File: src/rtl/fp16_mul_arbiter_pkg.sv
// mamba2_fp_pkg: shared FP16 datapath constants and the multiplier tag-pipe entry.
package mamba2_fp_pkg;
  localparam int DW = 16;
  localparam int M_LAT = 6;
  localparam int A_LAT = 4;
  localparam int TAG_W = 8;
  localparam int ID_W_MAX = 3;
  typedef struct packed {
    logic valid;
    logic [ID_W_MAX-1:0] id;
    logic [TAG_W-1:0] tag;
  } tag_ent_t;
endpackage

File: src/rtl/fp16_mul_arbiter_if.sv
// fp16_mul_arbiter_if: requester, response and multiplier signals of the shared FP16 multiplier.
interface fp16_mul_arbiter_if #(
  parameter int N_REQ = 4,
  parameter int DW = mamba2_fp_pkg::DW,
  parameter int TAG_W = mamba2_fp_pkg::TAG_W
);
  logic [N_REQ-1:0] req_valid, req_ready, rsp_valid;
  logic [N_REQ*DW-1:0] req_a_flat, req_b_flat;
  logic [N_REQ*TAG_W-1:0] req_tag_flat;
  logic [DW-1:0] mul_a, mul_b, mul_result, rsp_data;
  logic mul_valid_in, mul_valid_out;
  logic [TAG_W-1:0] rsp_tag;
  modport slave (
    input req_valid, req_a_flat, req_b_flat, req_tag_flat, mul_result, mul_valid_out,
    output req_ready, mul_a, mul_b, mul_valid_in, rsp_valid, rsp_data, rsp_tag
  );
  modport master (
    output req_valid, req_a_flat, req_b_flat, req_tag_flat, mul_result, mul_valid_out,
    input req_ready, mul_a, mul_b, mul_valid_in, rsp_valid, rsp_data, rsp_tag
  );
endinterface

File: src/rtl/fp16_mul_arbiter_rr_arbiter.sv
// rr_arbiter: combinational one-hot round-robin grant with a registered rotating pointer.
module rr_arbiter #(
  parameter int N = 4,
  localparam int W = $clog2(N)
) (
  input logic clk,
  input logic rst_n,
  input logic [N-1:0] req,
  output logic [N-1:0] gnt,
  output logic [W-1:0] gnt_id
);
  logic [W-1:0] ptr;
  logic [N-1:0] masked, pick;
  always_comb begin
    masked = '0;
    for (int i = 0; i < N; i++) masked[i] = req[i] && (W'(i) >= ptr);
    pick = |masked ? masked : req;
    gnt = '0;
    gnt_id = '0;
    for (int i = N - 1; i >= 0; i--)
      if (pick[i]) begin
        gnt = '0;
        gnt[i] = 1'b1;
        gnt_id = W'(i);
      end
  end
  always_ff @(posedge clk or negedge rst_n)
    if (!rst_n) ptr <= '0;
    else if (|req) ptr <= (gnt_id == W'(N - 1)) ? '0 : gnt_id + W'(1);
endmodule

File: src/rtl/fp16_mul_arbiter.sv
// fp16_mul_arbiter: round-robin sharing of one pipelined FP16 multiplier among N_REQ requesters,
// with a latency-aligned tag pipe that routes each product back to its originator.
module fp16_mul_arbiter #(
  parameter int N_REQ = 4,
  parameter int DW = mamba2_fp_pkg::DW,
  parameter int TAG_W = mamba2_fp_pkg::TAG_W,
  parameter int M_LAT = mamba2_fp_pkg::M_LAT,
  localparam int ID_W = $clog2(N_REQ)
) (
  input logic clk,
  input logic rst_n,
  fp16_mul_arbiter_if.slave bus,
  output logic busy,
  output logic err
);
  import mamba2_fp_pkg::*;
  localparam int PW = mamba2_fp_pkg::TAG_W;
  logic [N_REQ-1:0] gnt;
  logic [ID_W-1:0] gnt_id;
  logic [DW-1:0] sel_a, sel_b;
  logic [TAG_W-1:0] sel_tag;
  tag_ent_t iss, head;
  tag_ent_t pipe [M_LAT];
  logic pipe_busy, fire;

  rr_arbiter #(.N(N_REQ)) u_arb (.clk, .rst_n, .req(bus.req_valid), .gnt, .gnt_id);

  assign bus.req_ready = rst_n ? gnt : '0;
  assign bus.mul_valid_in = iss.valid;
  assign head = pipe[M_LAT-1];
  assign fire = bus.mul_valid_out & head.valid;
  assign busy = pipe_busy | iss.valid | (|bus.rsp_valid);

  always_comb begin
    sel_a = '0;
    sel_b = '0;
    sel_tag = '0;
    pipe_busy = 1'b0;
    for (int i = 0; i < N_REQ; i++)
      if (gnt[i]) begin
        sel_a = bus.req_a_flat[i*DW +: DW];
        sel_b = bus.req_b_flat[i*DW +: DW];
        sel_tag = bus.req_tag_flat[i*TAG_W +: TAG_W];
      end
    for (int i = 0; i < M_LAT; i++) pipe_busy = pipe_busy | pipe[i].valid;
  end

  // The issue register feeds stage 0, so the head lines up with mul_valid_out.
  always_ff @(posedge clk or negedge rst_n)
    if (!rst_n) begin
      iss <= '0;
      bus.mul_a <= '0;
      bus.mul_b <= '0;
      for (int i = 0; i < M_LAT; i++) pipe[i] <= '0;
    end else begin
      iss <= '{valid: |gnt, id: ID_W_MAX'(gnt_id), tag: PW'(sel_tag)};
      if (|gnt) begin
        bus.mul_a <= sel_a;
        bus.mul_b <= sel_b;
      end
      pipe[0] <= iss;
      for (int i = 1; i < M_LAT; i++) pipe[i] <= pipe[i-1];
    end

  always_ff @(posedge clk or negedge rst_n)
    if (!rst_n) begin
      bus.rsp_valid <= '0;
      bus.rsp_data <= '0;
      bus.rsp_tag <= '0;
      err <= 1'b0;
    end else begin
      for (int i = 0; i < N_REQ; i++) bus.rsp_valid[i] <= fire && (head.id == ID_W_MAX'(i));
      if (fire) begin
        bus.rsp_data <= bus.mul_result;
        bus.rsp_tag <= TAG_W'(head.tag);
      end
      if (bus.mul_valid_out != head.valid) err <= 1'b1;
    end
endmodule

File: src/flat_wrapper.sv
// flat-port wrapper written by rule: the top's interface ports become plain ports
module fp16_mul_arbiter_flat import mamba2_fp_pkg::*;
#(
  parameter int N_REQ = 4,
  parameter int DW = mamba2_fp_pkg::DW,
  parameter int TAG_W = mamba2_fp_pkg::TAG_W,
  parameter int M_LAT = mamba2_fp_pkg::M_LAT,
  localparam int ID_W = $clog2(N_REQ)
)
  (clk, rst_n, busy, err, bus_req_valid, bus_req_a_flat, bus_req_b_flat, bus_req_tag_flat, bus_mul_result, bus_mul_valid_out, bus_req_ready, bus_mul_a, bus_mul_b, bus_mul_valid_in, bus_rsp_valid, bus_rsp_data, bus_rsp_tag);
  fp16_mul_arbiter_if #(.N_REQ(N_REQ), .DW(DW), .TAG_W(TAG_W)) bus_i ();
  input logic clk;
  input logic rst_n;
  output logic busy;
  output logic err;
  input wire logic [$bits(bus_i.req_valid)-1:0] bus_req_valid;
  input wire logic [$bits(bus_i.req_a_flat)-1:0] bus_req_a_flat;
  input wire logic [$bits(bus_i.req_b_flat)-1:0] bus_req_b_flat;
  input wire logic [$bits(bus_i.req_tag_flat)-1:0] bus_req_tag_flat;
  input wire logic [$bits(bus_i.mul_result)-1:0] bus_mul_result;
  input wire logic [$bits(bus_i.mul_valid_out)-1:0] bus_mul_valid_out;
  output wire logic [$bits(bus_i.req_ready)-1:0] bus_req_ready;
  output wire logic [$bits(bus_i.mul_a)-1:0] bus_mul_a;
  output wire logic [$bits(bus_i.mul_b)-1:0] bus_mul_b;
  output wire logic [$bits(bus_i.mul_valid_in)-1:0] bus_mul_valid_in;
  output wire logic [$bits(bus_i.rsp_valid)-1:0] bus_rsp_valid;
  output wire logic [$bits(bus_i.rsp_data)-1:0] bus_rsp_data;
  output wire logic [$bits(bus_i.rsp_tag)-1:0] bus_rsp_tag;
  assign bus_i.req_valid = bus_req_valid;
  assign bus_i.req_a_flat = bus_req_a_flat;
  assign bus_i.req_b_flat = bus_req_b_flat;
  assign bus_i.req_tag_flat = bus_req_tag_flat;
  assign bus_i.mul_result = bus_mul_result;
  assign bus_i.mul_valid_out = bus_mul_valid_out;
  assign bus_req_ready = bus_i.req_ready;
  assign bus_mul_a = bus_i.mul_a;
  assign bus_mul_b = bus_i.mul_b;
  assign bus_mul_valid_in = bus_i.mul_valid_in;
  assign bus_rsp_valid = bus_i.rsp_valid;
  assign bus_rsp_data = bus_i.rsp_data;
  assign bus_rsp_tag = bus_i.rsp_tag;
  fp16_mul_arbiter #(.N_REQ(N_REQ), .DW(DW), .TAG_W(TAG_W), .M_LAT(M_LAT)) u_core (.clk(clk), .rst_n(rst_n), .bus(bus_i), .busy(busy), .err(err));
endmodule
File: config.mk
export PLATFORM = ihp-sg13g2
export DESIGN_NAME = fp16_mul_arbiter_flat
export DESIGN_NICKNAME = d
export VERILOG_FILES = /design/src/rtl/fp16_mul_arbiter_pkg.sv /design/src/rtl/fp16_mul_arbiter_if.sv /design/src/rtl/fp16_mul_arbiter_rr_arbiter.sv /design/src/rtl/fp16_mul_arbiter.sv /design/src/flat_wrapper.sv
export SDC_FILE = /design/constraint.sdc
export NUM_CORES = 1
export LEC_CHECK = 0
export ABC_CLOCK_PERIOD_IN_PS = 1700
export BUFFER_PORTS_ARGS = -buffer_cell sg13g2_buf_4
export CORE_UTILIZATION = 52
export DETAILED_ROUTE_END_ITERATION = 8
export PLACE_DENSITY = 0.95
export SYNTH_ARGS = -nofsm -noshare
export SYNTH_HDL_FRONTEND = slang
export SYNTH_SLANG_ARGS = --single-unit
File: constraint.sdc
create_clock -name clk -period 1.7 [get_ports clk]
set_input_delay 0 -clock clk [delete_from_list [all_inputs] [get_ports clk]]
set_output_delay 0 -clock clk [all_outputs]
set_load 0.02 [all_outputs]
# --- Word-level counts from Yosys, hierarchy flattened ---
# Cells that the tools add are included.
classes:
  addsub: 1
  n_lt_le_gt_ge: 3
  eq_ne: 5
  n_mux: 23
  n_bitwise: 8
  n_reduce_logical: 12
ops:
  columns: ["operator", "n"]
  rows:
  - ["$mux W16", 8]
  - ["$mux W8", 4]
  - ["$mux W4", 5]
  - ["$reduce_or A4 Y1", 4]
  - ["$mux W2", 5]
  - ["$logic_and A1 B1 Y1", 7]
  - ["$or A1 B1 Y1", 7]
  - ["$eq A2 B2 Y1 const B", 3]
  - ["$ge A1 B2 Y1 const A", 2]
  - ["$logic_not A3 Y1", 1]
  - ["$mux W3", 1]
  - ["$add A2 B1 Y2 const B", 1]
  - ["$eq A2 B1 Y1 const B", 1]
  - ["$ge A2 B2 Y1 const A", 1]
  - ["$and A1 B1 Y1", 1]
  - ["$ne A1 B1 Y1", 1]
word_totals:
  reg_bits: 140
  inputBits: 183
  out_inout_bits: 67
  elab_cells: 80

# --- Logic depth before layout (Yosys ltp) ---
# Gate-level depths: netlist of run 1.
depth:
  ltp_word: 11
  mapped_depth: 8
  mapped_depth_nobuf: 5

# --- Hierarchy ---
# From an unflattened synthesis of run 1, not the netlist that was laid out.
hier_totals:
  cells_unflattened: 521
  hier_area_um2: 10545.2
by_module_without_submodules:
  columns: ["module", "n_inst", "cells_per_inst", "area_per_inst_um2", "seq_area_each_um2"]
  rows:
  - ["fp16_mul_arbiter", 1, 480, 10080.8, 6760.5]
  - ["rr_arbiter", 1, 41, 464.4, 98.0]

# --- Worst setup path before layout of run 1 ---
# No wires, ideal clock.
synth_path:
  path_type: "flip-flop to flip-flop"
  start: "register u_core.u_arb.ptr[1]"
  end: "register u_core.bus.mul_a[0] (netlist name)"
  setup_ps: 130
  t_arrival_ps: 857
  required_time_ps: 1570
  path_slack_ps: 713
  path_stages_with_launch: 9
  n_path_buf: 3
  synth_period_minus_slack_ps: 987
  cell_sequence: "dfrbpq_1 -> buf_8 -> nor2_1 -> a221oi_1 -> nor2b_1 -> buf_4 -> buf_8 -> a221oi_1 -> a22oi_1"
synth_via:
  elab_chain_cells: 11
synth_lines:
  columns: ["element", "line_no", "source"]
  rows:
  - ["from (decl)", "fp16_mul_arbiter_rr_arbiter.sv:12", "logic [W-1:0] ptr;"]
  - ["from (signal assigned)", "fp16_mul_arbiter_rr_arbiter.sv:29", "else if (|req) ptr <= (gnt_id == W'(N - 1)) ? '0 : gnt_id + W'(1);"]
  - ["$ge A1 B2 Y1 or $ge A2 B2 Y1 (tied branches)", "fp16_mul_arbiter_rr_arbiter.sv:16", "for (int i = 0; i < N; i++) masked[i] = req[i] && (W'(i) >= ptr);"]
  - ["$logic_and A1 B1 Y1", "fp16_mul_arbiter_rr_arbiter.sv:16", null]
  - ["$reduce_or A4 Y1", "fp16_mul_arbiter_rr_arbiter.sv:17", "pick = |masked ? masked : req;"]
  - ["$mux W3 *", "fp16_mul_arbiter_rr_arbiter.sv:17", null]
  - ["$mux W4 (2 in a row)", "fp16_mul_arbiter_rr_arbiter.sv:21", "if (pick[i]) begin"]
  - ["$mux W4 *", "fp16_mul_arbiter_rr_arbiter.sv:21", null]
  - ["$mux W16 (4 in a row)", "fp16_mul_arbiter.sv:40", "if (gnt[i]) begin"]
# Mark *: on every way between the ends. The rest lies on a longest branch, timed or not.
# A chain may end at the register's enable or synchronous reset.

# --- Worst setup path after layout of run 1 ---
layout_path:
  start: "register u_core.u_arb.ptr[1]"
  end: "register u_core.bus.mul_b[3] (netlist name)"
layout_via:
  elab_chain_cells: 11
layout_lines:
  columns: ["element", "line_no"]
  rows:
  - ["$ge A1 B2 Y1 or $ge A2 B2 Y1 (tied branches)", "fp16_mul_arbiter_rr_arbiter.sv:16"]
  - ["$logic_and A1 B1 Y1", "fp16_mul_arbiter_rr_arbiter.sv:16"]
  - ["$reduce_or A4 Y1", "fp16_mul_arbiter_rr_arbiter.sv:17"]
  - ["$mux W3 *", "fp16_mul_arbiter_rr_arbiter.sv:17"]
  - ["$mux W4 (2 in a row)", "fp16_mul_arbiter_rr_arbiter.sv:21"]
  - ["$mux W4 *", "fp16_mul_arbiter_rr_arbiter.sv:21"]
  - ["$mux W16 (4 in a row)", "fp16_mul_arbiter.sv:40"]
# Marks and branches as above.

==> results of run 1 <==
[worst min-delay path, stage by stage]
cell and delay [ns]:
buf_4 0.06, a221oi_1 0.11, dlygate4sd2_1 0.21, a22oi_1 0.06
[where the power goes]
group | switching [mW] | internal (mW)
registers | 0.348 | 5.48
logic | 1.21 | 1.23
clock network | 1.21 | 1.42
total | 2.77 | 8.13
[layer usage]
| metal | up-vias | global-route usage [%] | routed length [microns] | part of all wire, % |
|---|---|---|---|---|
| Metal5 | - | 0.0974 | 540 | 1.1 |
| Metal4 | 95 | 7.79 | 10800 | 22 |
| Metal3 | 1038 | 23.6 | 17300 | 35 |
| Metal2 | 3480 | 47.4 | 20800 | 42 |
| Metal1 | 2666 | - | - | - |
[what timing repair did]
action	CTS	global route
hold buffers	152	29
pin swaps	0	6
setup buffers	0	14
setup endpoints to repair	2	43
hold endpoints to repair	86	23
gates resized for setup	4	38
[state kept, by name, indices dropped and copies added, names as in the netlist]
signal and cells:
u_core.bus.rsp_tag 8, u_core.bus.rsp_data 16, u_core.pipe 55, u_core.bus.mul_valid_in 1, u_core.bus.mul_b 16, u_core.u_arb.ptr 2
u_core.bus.rsp_valid 4, u_core.bus.mul_a 16, u_core.head 11, u_core.err 1, u_core.iss 10
[final cells by class]
| type | instances | area [sq um] | share of cell area [%] |
|---|---|---|---|
| timing repair buffer | 505 | 7250 | 41.3 |
| antenna | 1 | 5.44 | 0.0310 |
| sequential | 140 | 6860 | 39.1 |
| clock inverter | 12 | 65.3 | 0.372 |
| multi-input combinational | 195 | 2300 | 13.1 |
| clock buffer | 49 | 856 | 4.88 |
| inverter | 38 | 209 | 1.19 |
[cell families after synthesis]
logic type / count (synthesis) / synth area share [%]
buf+inv: 70 / 6.29
simple gates: 54 / 4.67
compound gates: 117 / 14.2
flops: 140 / 70.3
mux: 24 / 4.47
[metrics by stage]
step	worst slack (ns)	setup TNS, ns	instance area, sq um
after floorplan	0.713	0	9750
after global placement	0.325	0	13500
after detailed placement	0.203	0	13500
after CTS	0.0139	0	17000
after global routing	-0.250	-3.10	17500
final	-0.245	-3.67	17600
[path summary, 6_finish.rpt]
path                       depth (start not counted)              endpoint           startpoint
hold reg to reg                                    0        u_core.head[4]      u_core.pipe[16]
hold / removal                                     4  u_core.bus.mul_b[14]   bus_req_b_flat[46]
max in group asynchronous                          5        u_core.head[0]                rst_n
setup reg to reg                                   9   u_core.bus.mul_b[3]  u_core.u_arb.ptr[1]
min in group asynchronous                          3         u_core.iss[2]                rst_n
setup / recovery                                   9   u_core.bus.mul_b[3]  u_core.u_arb.ptr[1]
[cells in the mapped netlist]
| library cell | n | area share (%) |
|---|---|---|
| nor2b_1 | 6 | 0.56 |
| inv_1 | 38 | 2.1 |
| o21ai_1 | 4 | 0.37 |
| or2_1 | 3 | 0.28 |
| nor3_1 | 6 | 0.56 |
| nand2_1 | 18 | 1.3 |
| nor2_1 | 3 | 0.22 |
| nor4_1 | 2 | 0.22 |
| a22oi_1 | 72 | 8.0 |
| buf_1 | 6 | 0.45 |
| buf_2 | 16 | 1.5 |
| nand3_1 | 9 | 0.84 |
| a221oi_1 | 35 | 5.2 |
| and2_1 | 4 | 0.37 |
| a21o_1 | 2 | 0.26 |
| nand2b_1 | 3 | 0.28 |
| a21oi_1 | 4 | 0.37 |
| buf_4 | 2 | 0.30 |
| mux2_1 | 24 | 4.5 |
| buf_8 | 8 | 1.9 |
| dfrbpq_1 | 140 | 70 |
==> flow_metrics.py, run 1 <==
metrics = {
    "worst_setup_path": {
        "cp_max_fo": 7,
        "path_common_cell": "a221oi_1",
        "critPathCaptureType": "register",
        "path_cells": "buf_8 -> nor2_2 -> a221oi_1 -> nor2b_1 -> buf_4 -> buf_1 -> a221oi_1 -> dlygate4sd3_1 -> a22oi_1",
        "cp_slowest_cell": "dlygate4sd3_1",
        "reg2reg_slack_ns": -0.25,
        "crit_arrival_ns": 2.23,
        "path_buf_inv": 4,
        "startpoint_type": "register",
        "cp_slowest_stage_delay_ns": 0.47,
        "worstSetupPathType": "register to register",
        "cp_top_family": "buffers and inverters",
        "cp_data_required_time_ns": 1.98,
    },
    "detailed_routing": {
        "num_vias": 7279,
        "dr.pass1.iters": 5,
        "drt_iter0_drc": 1113,
        "avgViaCountPerCell": 7.74,
        "route.detailed.drc": 0,
        "totalWireLength_microns": 49500,
        "postRouteAntennaNets": 0,
        "detail_route.wl_per_cell_microns": 52.6,
    },
    "clocking": {
        "cts_root_buffer": "buf_4",
        "ctsLongestPathBuffers": 3,
        "clk_latency_ns": 0.45,
        "clk_pin_slew_ns": 0.06,
        "cts.htree.levels": 5,
        "cts_tree": "done",
        "clock_sinks": 140,
        "cts_buffers": 49,
    },
    "cells_and_area": {
        "post-route-util_pct": 97.3,
        "nets": 1112,
        "fillers": 158,
        "final_common_cell": "buf_4",
        "drive_gt1_share_pct": 35.3,
        "synthToLayoutAreaGrowth_pct": 80.0,
        "mostFrequentLayoutCells": "buf_4, dlygate4sd3_1, dfrbpq_1, a22oi_1, buf_1",
        "fin_cells": 940,
    },
    "place": {
        "numPortBuffers": 249,
        "dpl.hpwl_microns": 19700,
        "dp_cells": 695,
        "place_congestion": 0.644,
    },
    "grt": {
        "grt_max_degree": 17,
        "grt-ovfl-total": 0,
        "grt_antenna_before_repair": 0,
        "grtUsageTotal_pct": 18.8,
        "grt_first_pass_wirelength_microns": 58600,
        "grt_pass1_vias": 6532,
    },
    "yosys": {
        "synth-warning-count": 1,
        "synth_fp_nets": 588,
        "netlist_instances": 405,
        "avgSynthCellArea_sq_um": 24.1,
        "syn_area_sq_um": 9750,
        "ys_ff_latch": 140,
        "yosysUniqueCellTypes": 21,
        "synth_seq_area_share_pct": 70.3,
    },
    "timing": {
        "whs_ns": 0.0284,
        "skew_ns": 0.0212,
        "slew_headroom_pct": 87.9,
        "finalWorstSetupSlack_ns": -0.245,
        "finalSetupViolations": 34,
        "period_share_pct": 114,
        "grt_setup_unrepaired": "yes",
        "min_period_ns": 1.95,
        "max_freq_ghz": 0.514,
        "finalHoldViolCount": 0,
        "drv_fanout": 1,
        "worstMarginPinSlew_ns": 0.303,
        "drv_slew": 0,
    },
    "floorplanning": {
        "dieArea_sq_um": 29600,
        "coreArea_sq_um": 18000,
        "rows": 35,
        "dieWidth_microns": 172,
        "die_h_microns": 172,
        "io_pins": 250,
        "initial_utilization_pct": 54.1,
        "tap_cells": 0,
    },
    "job": {
        "drv_cap": 0,
    },
    "power": {
        "ir_drop_v": 0.00541,
        "finalPower_mw": 10.9,
        "power.density_nw_per_um2": 621,
        "total_leakage_power_nw": 304,
    },
    "min_path": {
        "min_path_type": "primary input to register",
    },
    "run_status": {
        "status": "complete, but fails checks",
        "violations": "max-fanout violations, negative setup slack",
    },
}
No activity file was read; power rests on OpenSTA's default activity.
==> inputs of run 2 (changes only) <==
==> constraint.sdc (replaced) <==
create_clock -name clk -period 1.7 [get_ports clk]
set_input_delay 0 -clock clk [delete_from_list [all_inputs] [get_ports clk]]
set_output_delay 0 -clock clk [all_outputs]
set_load 0.1 [all_outputs]
==> run 2 against run 1 <==
- the run still ends with max-fanout violations, negative setup slack unresolved
- maximum frequency is 11% higher
- worst hold slack better by 0.074 ns
- first-iteration DRC count is 2.3% higher
- non-clock buffer count is 7 higher
- global-route usage is 0.78 points lower
- final cell count is 0.64% higher
- register-to-register slack better by 0.19 ns
- critical path type unchanged
==> flow_metrics.py, run 2 (synthesis gave the netlist of run 1 again) <==
metrics = {
    "clocking": {
        "cts.htree.levels": 5,
        "clock_sinks": 140,
        "cts_buffers": 49,
        "cts_root_buffer": "buf_4",
        "clk_pin_slew_ns": 0.05,
        "ctsLongestPathBuffers": 3,
        "clk_latency_ns": 0.45,
        "cts_tree": "done",
    },
    "timing": {
        "finalWorstSetupSlack_ns": -0.0523,
        "slew_headroom_pct": 86.3,
        "period_share_pct": 103,
        "finalHoldViolCount": 0,
        "grt_setup_unrepaired": "yes",
        "finalSetupViolations": 7,
        "worstMarginPinSlew_ns": 0.344,
        "drv_slew": 0,
        "min_period_ns": 1.75,
        "skew_ns": 0.0219,
        "max_freq_ghz": 0.571,
        "drv_fanout": 1,
    },
    "cells_and_area": {
        "n_antenna_cell": 0,
        "design_area_sq_um": 17600,
        "regMostFlops": "u_core.pipe",
        "fillers": 133,
        "post-route-util_pct": 97.7,
        "nets": 1119,
        "synthToLayoutAreaGrowth_pct": 80.7,
        "mostFrequentLayoutCells": "buf_4, dlygate4sd3_1, dfrbpq_1, a22oi_1, buf_1",
        "final_common_cell": "buf_4",
        "drive_gt1_share_pct": 35.2,
        "largest_reg_flops": 55,
    },
    "detailed_routing": {
        "detail_route.wl_per_cell_microns": 51.0,
        "drt_iter0_drc": 1139,
        "dr.pass1.iters": 5,
        "totalWireLength_microns": 48300,
        "avgViaCountPerCell": 7.46,
        "route.detailed.drc": 0,
        "postRouteAntennaNets": 0,
        "num_vias": 7061,
    },
    "grt": {
        "grt_pass1_vias": 6378,
        "grt_antenna_before_repair": 1,
        "metal4_usage_pct": 6.09,
        "grt-ovfl-total": 0,
        "use_metal3_pct": 23.9,
        "grtUsageTotal_pct": 18.1,
        "grt_max_degree": 17,
        "grt_util_metal2_pct": 45.3,
        "grt_first_pass_wirelength_microns": 56100,
        "top_usage_layer": "Metal2",
    },
    "power": {
        "p_int_mw": 8.08,
        "switching_share_pct": 31.7,
        "pwr-share-clk_pct": 22.5,
        "seqPwrFrac_pct": 49.1,
        "power.switching_mw": 3.75,
        "p_comb_share_pct": 28.4,
        "total_leakage_power_nw": 303,
        "power.density_nw_per_um2": 671,
        "ir_drop_v": 0.00457,
    },
    "worst_setup_path": {
        "cp_slowest_stage_delay_ns": 0.32,
        "critPathCaptureType": "register",
        "startpoint_type": "register",
        "path_cells": "nand2b_2 -> a221oi_1 -> nor2b_2 -> buf_1 -> buf_2 -> buf_1 -> a221oi_1 -> a22oi_1",
        "cp_max_fo": 8,
        "cp_slowest_cell": "a221oi_1",
        "crit_arrival_ns": 2.06,
        "cp_data_required_time_ns": 2.01,
        "worstSetupPathType": "register to register",
    },
    "floorplanning": {
        "io_pins": 250,
        "tap_cells": 0,
        "dieWidth_microns": 172,
        "coreArea_sq_um": 18000,
        "die_h_microns": 172,
        "dieArea_sq_um": 29600,
        "rows": 35,
        "initial_utilization_pct": 54.1,
    },
    "place": {
        "dpl.hpwl_microns": 20400,
        "place_congestion": 0.648,
        "numPortBuffers": 249,
        "placed_area_sq_um": 13500,
    },
    "job": {
        "drv_cap": 0,
    },
    "run_status": {
        "status": "complete, but fails checks",
        "violations": "max-fanout violations, negative setup slack",
    },
    "min_path": {
        "min_path_type": "primary input to register",
    },
}
-- run 2: changes by cell type in the layout (fill, tap and decap cells not counted), moves of 2 or more --
cell and delta:
nor2b_2 +2, buf_16 -2, buf_8 -3, buf_2 +8, dlygate4sd3_1 +19, nor2b_1 -2, dlygate4sd2_1 -4, buf_1 -10
-- run 2: final timing paths --
| kind | start | depth (start not counted) | slack (ns) | end |
|---|---|---|---|---|
| worst max register to register | u_core.u_arb.ptr[0] | 8 | -0.05 | u_core.bus.mul_b[1] |
| worst max-delay path | u_core.u_arb.ptr[0] | 8 | -0.05 | u_core.bus.mul_b[1] |
| worst min-delay path | bus_req_valid[0] | 4 | 0.10 | u_core.bus.mul_valid_in |
| max in group asynchronous | rst_n | 5 | 0.83 | u_core.pipe[13] |
| min in group asynchronous | rst_n | 2 | 0.17 | u_core.iss[1] |
| worst min register to register | u_core.pipe[44] | 0 | 0.18 | u_core.pipe[32] |
-- run 2: layer usage --
metal,up-vias,routed length (microns)
Metal5,-,260
Metal4,60,9570
Metal3,932,18100
Metal2,3396,20400
Metal1,2673,-
-- run 2: worst max-delay path, delay by kind of cell (launching register included) --
kind            cells  cell delay (ns)
compound gates      3             0.64
buf+inv             3             0.52
flops               1             0.23
simple gates        2             0.23
-- run 2: cell type report --
class                      instances  area (sq um)  area share [%]
clock buffer                      49           856            4.86
clock inverter                    12          65.3           0.371
inverter                          38           209            1.18
multi-input combinational        195          2300            13.1
sequential                       140          6860            38.9
timing repair buffer             512          7330            41.6
-- run 2: repair_timing --
item | in CTS | in global routing
hold buffers | 152 | 34
pin swaps | 0 | 5
setup buffers | 1 | 8
hold endpoints to repair | 72 | 31
setup endpoints to repair | 6 | 39
gates resized for setup | 3 | 25
-- run 2: through the flow --
step / setup TNS (ns) / instances / hold WS, ns / power [mW] / setup WS [ns]
floorplan: 0 / 405 / 0.0970 / 7.43 / 0.434
global placement: 0 / 691 / 0.184 / 8.23 / 0.341
detailed placement: 0 / 692 / 0.184 / 8.34 / 0.0858
CTS: 0 / 906 / -0.203 / 11.0 / 0.00378
global route: -0.550 / 946 / 0.0781 / 12.0 / -0.108
finish: -0.155 / 946 / 0.102 / 11.8 / -0.0523
-- run 2: power by group through the flow --
stage,clock (mW),combinational [mW],sequential (mW)
after floorplan,0,0.611,6.81
after global placement,0,2.54,5.69
after detailed placement,0,2.61,5.73
after CTS,2.36,2.93,5.70
after global routing,2.77,3.42,5.84
final,2.67,3.35,5.81
==> inputs of run 3 (changes only) <==
- ABC_CLOCK_PERIOD_IN_PS: 1700 -> 1500
- CORE_UTILIZATION: 52 -> 44
- PLACE_DENSITY: 0.95 -> 0.9
- clock period: 1.7 -> 1.5 ns (I/O delays scaled with it)
==> run 3 against run 2 <==
- the run still ends with max-fanout violations, negative setup slack unresolved
- critical path depth shrank 2
- wire length fell by 19%
- register-to-register slack improved by 0.02 ns
- clock-buffer cell count did not move
- combinational power increased by 5%
- sequential power is 12% higher
- via count is 10% lower
- critical endpoint is now u_core.bus.mul_a[7]
- largest cell class unchanged
==> flow_metrics.py, run 3 (synthesis gave the netlist of run 1 again) <==
metrics = {
    "run_status": {
        "status": "complete, but fails checks",
        "violations": "max-fanout violations, negative setup slack",
    },
    "timing": {
        "worstMarginPinSlew_ns": 0.309,
        "skew_ns": 0.0143,
        "period_share_pct": 102,
        "max_freq_ghz": 0.651,
        "drv_slew": 0,
        "drv_fanout": 1,
        "finalSetupViolations": 5,
        "min_period_ns": 1.54,
        "finalHoldViolCount": 0,
        "slew_headroom_pct": 87.7,
        "whs_ns": 0.0622,
        "finalWorstSetupSlack_ns": -0.0359,
    },
    "job": {
        "drv_cap": 0,
    },
    "floorplanning": {
        "die_h_microns": 184,
        "dieWidth_microns": 184,
        "dieArea_sq_um": 33800,
        "coreArea_sq_um": 21900,
        "tap_cells": 0,
        "initial_utilization_pct": 44.6,
        "rows": 39,
        "io_pins": 250,
    },
    "power": {
        "pwr-share-clk_pct": 31.7,
        "ir_drop_v": 0.00959,
        "p_comb_share_pct": 23.9,
        "switching_share_pct": 27.5,
        "power.density_nw_per_um2": 813,
        "power.switching_mw": 4.03,
        "p_int_mw": 10.6,
        "total_leakage_power_nw": 495,
        "seqPwrFrac_pct": 44.4,
        "finalPower_mw": 14.7,
    },
    "detailed_routing": {
        "avgViaCountPerCell": 6.79,
        "num_vias": 6339,
        "postRouteAntennaNets": 0,
        "drt_iter0_drc": 800,
        "detail_route.wl_per_cell_microns": 42.1,
        "dr.pass1.iters": 5,
        "route.detailed.drc": 0,
        "totalWireLength_microns": 39300,
    },
    "clocking": {
        "clk_latency_ns": 0.37,
        "cts_tree": "done",
        "clk_pin_slew_ns": 0.03,
        "cts_buffers": 49,
        "ctsLongestPathBuffers": 3,
        "cts.htree.levels": 5,
        "cts_root_buffer": "buf_8",
        "clock_sinks": 140,
    },
    "cells_and_area": {
        "drive_gt1_share_pct": 33.2,
        "largest_reg_flops": 55,
        "regMostFlops": "u_core.pipe",
        "final_common_cell": "buf_4",
        "post-route-util_pct": 82.5,
        "nets": 1107,
        "synthToLayoutAreaGrowth_pct": 85.1,
        "mostFrequentLayoutCells": "buf_4, dlygate4sd3_1, dfrbpq_1, a22oi_1, buf_1",
        "n_antenna_cell": 0,
        "fin_cells": 934,
    },
    "worst_setup_path": {
        "reg2reg_slack_ns": -0.04,
        "cp_max_fo": 7,
        "worstSetupPathType": "register to register",
        "critPathCaptureType": "register",
        "cp_data_required_time_ns": 1.72,
        "crit_arrival_ns": 1.75,
        "startpoint_type": "register",
    },
    "grt": {
        "grt-ovfl-total": 0,
        "grt_pass1_vias": 5938,
        "top_usage_layer": "Metal2",
        "grt_util_metal2_pct": 38.4,
        "use_metal3_pct": 17.1,
        "grt_first_pass_wirelength_microns": 51100,
        "metal4_usage_pct": 3.77,
        "grtUsageTotal_pct": 14.1,
        "grt_max_degree": 17,
        "grt_antenna_before_repair": 1,
    },
    "place": {
        "dpl_worst_slack_ns": 0.151,
        "numPortBuffers": 249,
        "place_congestion": 0.619,
        "dpl.hpwl_microns": 19600,
        "dp_cells": 693,
    },
    "min_path": {
        "min_path_type": "primary input to register",
    },
}
[run 3: changes by cell type in the layout (fill, tap and decap cells not counted), moves of 2 or more]
cell	change
nor2b_2	-3
buf_4	-35
buf_16	+16
dfrbpq_2	-2
buf_2	-12
buf_8	+15
buf_1	+9
nor2b_1	+3
dfrbpq_1	+2
dlygate4sd3_1	-5
[run 3: what timing repair did]
item,4_1_cts,5_1_grt
hold buffers,152,27
pin swaps,0,4
hold endpoints to repair,62,27
endpoints found under the setup margin,1,13
setup buffers,0,1
resized for setup,1,5
[run 3: critical path: stages (launching register included)]
cell	delay (ns)
dfrbpq_1	0.25
buf_2	0.14
o21ai_1	0.08
nor2b_1	0.24
a221oi_1	0.15
dlygate4sd3_1	0.43
a22oi_1	0.10
[run 3: power groups by stage]
stage	logic, mW	clock network (mW)	registers, mW
final	3.51	4.65	6.51
after global routing	3.62	4.84	6.57
after CTS	3.27	4.55	6.47
after detailed placement	2.97	0	6.48
after global placement	2.91	0	6.46
after floorplan	0.693	0	7.72
[run 3: layout make-up]
class | instances | area, sq um
clock inverter | 12 | 65.3
clock buffer | 49 | 1500
fill | 586 | 3820
multi-input combinational | 195 | 2280
timing repair buffer | 500 | 7130
inverter | 38 | 207
sequential | 140 | 6860
[run 3: worst paths after layout]
path	from	end	cells after the start
min in group asynchronous	rst_n	u_core.pipe[20]	3
setup reg to reg	u_core.u_arb.ptr[1]	u_core.bus.mul_a[7]	6
setup / recovery	u_core.u_arb.ptr[1]	u_core.bus.mul_a[7]	6
max in group asynchronous	rst_n	u_core.bus.rsp_data[3]	4
hold reg to reg	u_core.pipe[28]	u_core.pipe[16]	0
hold / removal	bus_req_a_flat[40]	u_core.bus.mul_a[8]	3
[run 3: metrics by stage]
stage	setup TNS [ns]	cell area (sq um)
after floorplan	0	9750
after global placement	0	13500
after detailed placement	0	13500
after CTS	0	17600
after global routing	-0.331	18000
final	-0.116	18000
[run 3: layer usage]
metal   wire (microns)  share of wire, %  up-vias
Metal4            5770                15       10
Metal3           13400                34      605
Metal2           20000                51     3060
Metal5              48              0.12        -
Metal1               -                 -     2664
